### src/rtl/demux1_8_reg_pkg.sv
// Shared constants and types for the registered 1-to-N byte distributor.
package demux_pkg;

    localparam int WIDTH = 8;
    localparam int N     = 8;
    localparam int LOG2N = 3;

    typedef logic [LOG2N-1:0] ch_idx_t;
    typedef logic [WIDTH-1:0] byte_t;

    // Round-robin successor; N is a power of two so the natural wrap is mod N.
    function automatic ch_idx_t ptr_next(input ch_idx_t p);
        return p + ch_idx_t'(1);
    endfunction

endpackage

### src/rtl/demux1_8_reg_if.sv
// Input stream, per-channel outputs and round-robin pointer of the distributor.
interface demux1_8_reg_if;
    import demux_pkg::*;

    byte_t                din;
    logic                 in_valid;
    logic                 in_ready;
    ch_idx_t              sel;
    logic                 auto_mode;
    logic [N*WIDTH-1:0]   out_data;
    logic [N-1:0]         out_valid;
    logic [N-1:0]         out_ready;
    ch_idx_t              rr_ptr;

    // Producer and consumers of the block.
    modport master (
        output din, in_valid, sel, auto_mode, out_ready,
        input  in_ready, out_data, out_valid, rr_ptr
    );

    // The distributor itself.
    modport slave (
        input  din, in_valid, sel, auto_mode, out_ready,
        output in_ready, out_data, out_valid, rr_ptr
    );
endinterface

### src/rtl/demux1_8_reg_chan.sv
// One-entry holding register for a single output channel.
// A load wins over a drain, so a byte can be replaced in the same cycle the
// consumer takes the previous one (full-rate streaming into a ready channel).
module demux_chan_reg
    import demux_pkg::*;
(
    input  logic  clk,
    input  logic  rst,
    input  logic  load,
    input  byte_t data_in,
    input  logic  ready,
    output logic  valid,
    output byte_t data_out,
    output logic  can_load
);

    logic  valid_d;
    logic  valid_q;
    byte_t data_d;
    byte_t data_q;

    // Next-state: load replaces the entry, otherwise a consumed entry empties.
    always_comb begin
        valid_d = valid_q;
        data_d  = data_q;
        if (load) begin
            valid_d = 1'b1;
            data_d  = data_in;
        end else if (valid_q && ready) begin
            valid_d = 1'b0;
        end else begin
            valid_d = valid_q;
        end
    end

    // Entry state, cleared asynchronously.
    always_ff @(posedge clk or posedge rst) begin
        if (rst) begin
            valid_q <= 1'b0;
            data_q  <= '0;
        end else begin
            valid_q <= valid_d;
            data_q  <= data_d;
        end
    end

    assign valid    = valid_q;
    assign data_out = data_q;
    // Free now, or freed by the consumer on this same edge.
    assign can_load = !valid_q || ready;

endmodule

### src/rtl/demux1_8_reg.sv
// Registered 1-to-N byte distributor: steers each accepted input byte into the
// holding register of the selected (or round-robin) channel.
module demux1_8_reg
    import demux_pkg::*;
(
    input  logic           clk,
    input  logic           rst,
    demux1_8_reg_if.slave  bus
);

    ch_idx_t            ch_s;
    logic               in_ready_s;
    logic               accept_s;
    logic [N-1:0]       load_s;
    logic [N-1:0]       can_load_s;
    logic [N-1:0]       valid_s;
    byte_t              data_s [N];
    logic [N*WIDTH-1:0] out_data_s;
    ch_idx_t            rr_ptr_d;
    ch_idx_t            rr_ptr_q;

    // Target channel and input handshake; mode and select act in the same cycle.
    always_comb begin
        ch_s       = bus.auto_mode ? rr_ptr_q : bus.sel;
        in_ready_s = can_load_s[ch_s];
        accept_s   = bus.in_valid && in_ready_s;
    end

    // One-hot load strobe for the target channel.
    always_comb begin
        load_s = '0;
        for (int k = 0; k < N; k++) begin
            load_s[k] = accept_s && (ch_s == ch_idx_t'(k));
        end
    end

    // Pointer advances only on a round-robin accept; a stalled target blocks.
    always_comb begin
        if (accept_s && bus.auto_mode) begin
            rr_ptr_d = ptr_next(rr_ptr_q);
        end else begin
            rr_ptr_d = rr_ptr_q;
        end
    end

    // Round-robin pointer register.
    always_ff @(posedge clk or posedge rst) begin
        if (rst) begin
            rr_ptr_q <= '0;
        end else begin
            rr_ptr_q <= rr_ptr_d;
        end
    end

    for (genvar g = 0; g < N; g++) begin : g_chan
        demux_chan_reg u_chan (
            .clk      (clk),
            .rst      (rst),
            .load     (load_s[g]),
            .data_in  (bus.din),
            .ready    (bus.out_ready[g]),
            .valid    (valid_s[g]),
            .data_out (data_s[g]),
            .can_load (can_load_s[g])
        );
    end

    // Flatten channel registers onto the output bus.
    always_comb begin
        out_data_s = '0;
        for (int k = 0; k < N; k++) begin
            out_data_s[k*WIDTH +: WIDTH] = data_s[k];
        end
    end

    assign bus.in_ready  = in_ready_s;
    assign bus.out_valid = valid_s;
    assign bus.out_data  = out_data_s;
    assign bus.rr_ptr    = rr_ptr_q;

endmodule
### src/flat_wrapper.sv
// flat-port wrapper written by rule: the top's interface ports become plain ports
module demux1_8_reg_flat import demux_pkg::*;
  (clk, rst, bus_din, bus_in_valid, bus_sel, bus_auto_mode, bus_out_ready, bus_in_ready, bus_out_data, bus_out_valid, bus_rr_ptr);
  demux1_8_reg_if bus_i ();
  input  logic clk;
  input  logic rst;
  input wire logic [$bits(bus_i.din)-1:0] bus_din;
  input wire logic [$bits(bus_i.in_valid)-1:0] bus_in_valid;
  input wire logic [$bits(bus_i.sel)-1:0] bus_sel;
  input wire logic [$bits(bus_i.auto_mode)-1:0] bus_auto_mode;
  input wire logic [$bits(bus_i.out_ready)-1:0] bus_out_ready;
  output wire logic [$bits(bus_i.in_ready)-1:0] bus_in_ready;
  output wire logic [$bits(bus_i.out_data)-1:0] bus_out_data;
  output wire logic [$bits(bus_i.out_valid)-1:0] bus_out_valid;
  output wire logic [$bits(bus_i.rr_ptr)-1:0] bus_rr_ptr;
  assign bus_i.din = bus_din;
  assign bus_i.in_valid = bus_in_valid;
  assign bus_i.sel = bus_sel;
  assign bus_i.auto_mode = bus_auto_mode;
  assign bus_i.out_ready = bus_out_ready;
  assign bus_in_ready = bus_i.in_ready;
  assign bus_out_data = bus_i.out_data;
  assign bus_out_valid = bus_i.out_valid;
  assign bus_rr_ptr = bus_i.rr_ptr;
  demux1_8_reg u_core (.clk(clk), .rst(rst), .bus(bus_i));
endmodule
### config.mk
export PLATFORM = ihp-sg13g2
export DESIGN_NAME = demux1_8_reg_flat
export DESIGN_NICKNAME = d
export VERILOG_FILES = /design/src/rtl/demux1_8_reg_pkg.sv /design/src/rtl/demux1_8_reg_if.sv /design/src/rtl/demux1_8_reg_chan.sv /design/src/rtl/demux1_8_reg.sv /design/src/flat_wrapper.sv
export SDC_FILE = /design/constraint.sdc
export NUM_CORES = 1
export LEC_CHECK = 0
export ABC_AREA = 1
export BUFFER_PORTS_ARGS = -buffer_cell sg13g2_buf_1
export CORE_MARGIN = 20
export CORE_UTILIZATION = 45
export CTS_BUF_LIST = sg13g2_buf_4
export CTS_CLUSTER_DIAMETER = 50
export DETAILED_ROUTE_END_ITERATION = 8
export MAX_ROUTING_LAYER = Metal4
export PLACE_DENSITY = 0.7
export SETUP_SLACK_MARGIN = 0.15
export SYNTH_ARGS = -nofsm -noshare
export SYNTH_HDL_FRONTEND = slang
export SYNTH_SLANG_ARGS = --single-unit
### constraint.sdc
create_clock -name clk -period 5.3 [get_ports clk]
set_clock_uncertainty 0.1 [all_clocks]
set_input_delay 1.06 -clock clk [delete_from_list [all_inputs] [get_ports clk]]
set_output_delay 1.06 -clock clk [all_outputs]
set_load 0.02 [all_outputs]
== Word-level counts from Yosys, hierarchy flattened ==
Cells that the tools add are included.

* Bits in registers: 75
* Bits in latches: 0
* Bits in writable memories: 0
* Bits in read-only memories: 0
* Logic and storage cells: 88
* Memories: 0

* Add/subtract/negate cells: 1
* Multipliers: 0
* Div/mod/pow operators: 0
* $lt $le $gt $ge: 1
* Equality and inequality tests: 7
* Shift operators: 0
* Muxes and demuxes: 19
* Bitwise gates (word level): 0
* Reductions and logical operators: 43

{| class="wikitable"
|+ Operator list
! cell !! count
|-
| $logic_and A1 B1 Y1 || 18
|-
| $mux W1 || 17
|-
| $reduce_bool A2 Y1 || 8
|-
| $eq A3 B3 Y1 const B || 4
|-
| $logic_not A1 Y1 || 8
|-
| $logic_or A1 B1 Y1 || 8
|-
| $eq A3 B2 Y1 const B || 2
|-
| $lt A3 B4 Y1 const B || 1
|-
| $add A3 B1 Y3 const B || 1
|-
| $bmux W1 S3 || 1
|-
| $eq A3 B1 Y1 const B || 1
|-
| $logic_not A3 Y1 || 1
|-
| $mux W3 || 1
|}

== Logic depth before layout (Yosys ltp) ==
* Depth after elaboration: 7
* Gate-level depth with buffers: 14
* Depth with buffers taken out: 13

== Modules after synthesis ==
From an unflattened synthesis, not the netlist that was laid out.

* Cells, all modules: 380
* Area, all modules: 6963.7 sq um

{| class="wikitable"
|+ By module, submodules not included
! module !! times used !! cells an instance !! area each (sq um) !! seq. area each (sq um)
|-
| demux_chan_reg || 8 || 39 || 778.4 || 440.9
|-
| demux1_8_reg || 1 || 68 || 736.6 || 147.0
|}

== Worst setup path after synthesis ==
Ideal clock, no wire load.

* Path type: input port to output port
* From: input bus_auto_mode
* To: output bus_in_ready
* Arrival time: 1636 ps
* Data required time: 4140 ps
* Path slack: 2504 ps
* Stages on the path: 6
* Path buffers: 0
* Cell sequence: nand2_1 > nand2_2 > nor2_2 > a21oi_1 > nor2b_1 > nor2_2

* Word-level cells in the longest chain between the ends: 3

{| class="wikitable"
|+ Ends and longest elaborated chain
! what !! line !! source
|-
| from (decl) || flat_wrapper.sv:10 || <nowiki>input wire logic [$bits(bus_i.auto_mode)-1:0] bus_auto_mode;</nowiki>
|-
| $mux W3 || demux1_8_reg.sv:24 || <nowiki>ch_s = bus.auto_mode ? rr_ptr_q : bus.sel;</nowiki>
|-
| $bmux W1 S3 || demux1_8_reg.sv:25 || <nowiki>in_ready_s = can_load_s[ch_s];</nowiki>
|-
| $mux W1 (not written as such) || demux1_8_reg.sv:25 ||
|-
| to (decl) || flat_wrapper.sv:12 || <nowiki>output wire logic [$bits(bus_i.in_ready)-1:0] bus_in_ready;</nowiki>
|}

Every way passes these cells. The select of a mux whose other input is x is not followed.

== Worst setup path in the final report ==
Same ends and word-level chain as after synthesis.

==> impl_results.md <==
- Post-CTS Hold Buffers: 0
- Final ANT Viol Nets: 0
- Fin nets: 533
- Largest cells by area after synthesis: dfrbpq_1 58%, nand2_1 17%, nand3_1 10%
- Dpl hpwl: 10700 um
- Post-layout util: 54.1%
- H-tree lvl count: 4
- Clock Latency Late Sink: 0.29 ns
- Initial Util: about 47%
- DR vias/cell: 5.66
- Starting DRT DRC Count: 135
- CTS tree: done
- Setup TNS: 0 ns
- First-pass GRT wire length: ~21000 um
- Ports: 99
- Clk sinks: 75
- Bufs on Longest Clock Path: 2
- Gr usage total: a little over a tenth
- Pwr Total: 2.00 mW
- Die area: 25000 um^2
- Post-synthesis sequential area ratio: approximately 58%
- Min cycle time layout: ~3.1 ns
- Routed WL: 13800 um
- Max Slew Vio Count: 0
- Chip width: 158 um
- Initial DRT Pass Iterations: 4
- FF+latch count, synth: 75
- Crit-path max FO: 8
- Outcome: complete, but fails checks
- Top cell type's share of synthesized area: 58.4%
- Class of the worst hold path: reg -> reg
- Initial antenna violation count: 0
- Critical path type: in -> out
- Tcrit/Tclk final: 58.7%
- Antenna cells: 0
- Buffers added on ports: between 90 and 100
- Core Area: 13300 um^2
- Leak: 410 nW
- Synth warnings: 1
- Relative slew slack: 85.7%
- CP endpoint kind: primary output
- Postcts setup bufs: 0
- RSZ-0062 raised after global routing: false
- Row count: 30
- Congestion Overflow GR: 0
- Yosys top cell by area: dfrbpq_1
- Worst path required time: 4.14 ns
- Share of layout cells above drive strength 1: 6.04%
- Max-fanout violation count: 1
- Fmax achieved: 321 MHz
- Crit path DAT: 1.95 ns
- Clock transition at path regs: 0.04 ns
- Via count: between 2000 and 3000
- Total of max-cap violations: 0
- PwrDens: 277 nW/um^2
- Synth cell types: 21
- Worst setup SP type: input port
- Setup violations, final: 0
- CTS Buf Count: 17
- Synthesized instance count: 383
- Layout area overhead: 14.7%
- Largest net degree at the start of global routing: 17
- Commonest cells after routing, fill and taps aside: 150 x nand2_1, 137 x buf_1, 75 x dfrbpq_1
- Post-Syn Area: 6290 um^2
- Final hold viol count: 0
- Syn_nets: 406
- Chip Height: roughly 160 um
- Root Buffer: buf_4
- # DRC: 0
- RePlAce Congestion: roughly 0.7
- Avg Cell Area, Syn: ~16 um^2
- Peak supply drop: 5820 uV
- Failing checks: fanout limit
- Resize count post-CTS: 0
- Most common cell after layout, fill and taps aside: nand2_1
- Vias in the first global route: 3100
- Slew @ Worst Pin: 0.359 ns
- Routed len/inst: 26.9 um
- Tap cells: 0
- Synth Flop Type: dfrbpq_1
area by class of cell:
cell class / count / area, um^2
fillers: 773 / 6120
multi-input cells: 268 / 2210
inverters: 11 / 65.3
clock buffers: 17 / 247
clock inverters: 5 / 27.2
repair buffers: 137 / 994
flip-flops and latches: 75 / 3670
report_power, final:
group / internal [mW] / total (mW) / switching, mW
logic: 0.185 / 0.564 / 0.379
clock network: 0.119 / 0.244 / 0.125
registers: 1.11 / 1.19 / 0.0862
total: 1.41 / 2.00 / 0.589
routing by layer:
metal   wire (um)  vias up  global-route usage, %
Metal5          0        -                      -
Metal4        293        0                 0.0742
Metal2       6640     1306                   17.4
Metal3       6870       58                   13.8
Metal1          -     1540                      -
cells in the mapped netlist, types with 3 or more instances:
library cell    n
buf_1          10
nor2b_1         5
nand4_1         8
nor2b_2         4
nor2_2          3
inv_1          10
nor2_1          6
dfrbpq_1       75
buf_4           7
buf_2           8
nand2_1       150
buf_8           4
nand3_1        70
nand2_2         6
nand2b_1        9
worst max-delay path: stages:
cell     delay [ns]
buf_1          0.16
inv_4          0.06
nand2_2        0.04
nand2_2        0.10
nor2_2         0.13
a21oi_1        0.12
nor2b_1        0.10
nor2_2         0.05
buf_1          0.13
state kept, by name, indices dropped and copies added (netlist names):
name / cells
u_core.g_chan.u_chan.valid: 8
u_core.g_chan.u_chan.data_out: 64
u_core.bus.rr_ptr: 3
kinds of logic after synthesis:
group | synth area share, %
AO/OA/AOI/OAI | 0.288
AND/OR/NAND/NOR | 34.2
flip-flops | 58.4
buffers and inverters | 6.46
XOR/XNOR | 0.692
final timing paths:
check / from / end / slack, ns / cells past startpoint
min: u_core.g_chan[0].u_chan.data_out[5]$_DFFE_PP0P_ / u_core.g_chan[0].u_chan.data_out[5]$_DFFE_PP0P_ / 0.19 / 2
max in group asynchronous: rst / u_core.g_chan[4].u_chan.data_out[2]$_DFFE_PP0P_ / 3.09 / 6
max: bus_auto_mode / bus_in_ready / 2.19 / 9
min in group asynchronous: rst / u_core.g_chan[1].u_chan.data_out[3]$_DFFE_PP0P_ / 1.01 / 2
min reg2reg: u_core.g_chan[0].u_chan.data_out[5]$_DFFE_PP0P_ / u_core.g_chan[0].u_chan.data_out[5]$_DFFE_PP0P_ / 0.19 / 2
max reg2reg: u_core.bus.rr_ptr[0]$_DFFE_PP0P_ / u_core.g_chan[1].u_chan.data_out[1]$_DFFE_PP0P_ / 3.33 / 12
per-stage QoR:
stage	setup slack, ns	hold slack, ns	cell area (um^2)	instances
floorplan	2.50	0.182	6290	383
global placement	2.26	0.175	6940	491
detailed placement	2.19	0.177	6940	491
CTS	2.19	0.190	7220	513
global route	2.10	0.204	7220	513
finish	2.19	0.187	7220	513
(Power assumes the default switching activity.)
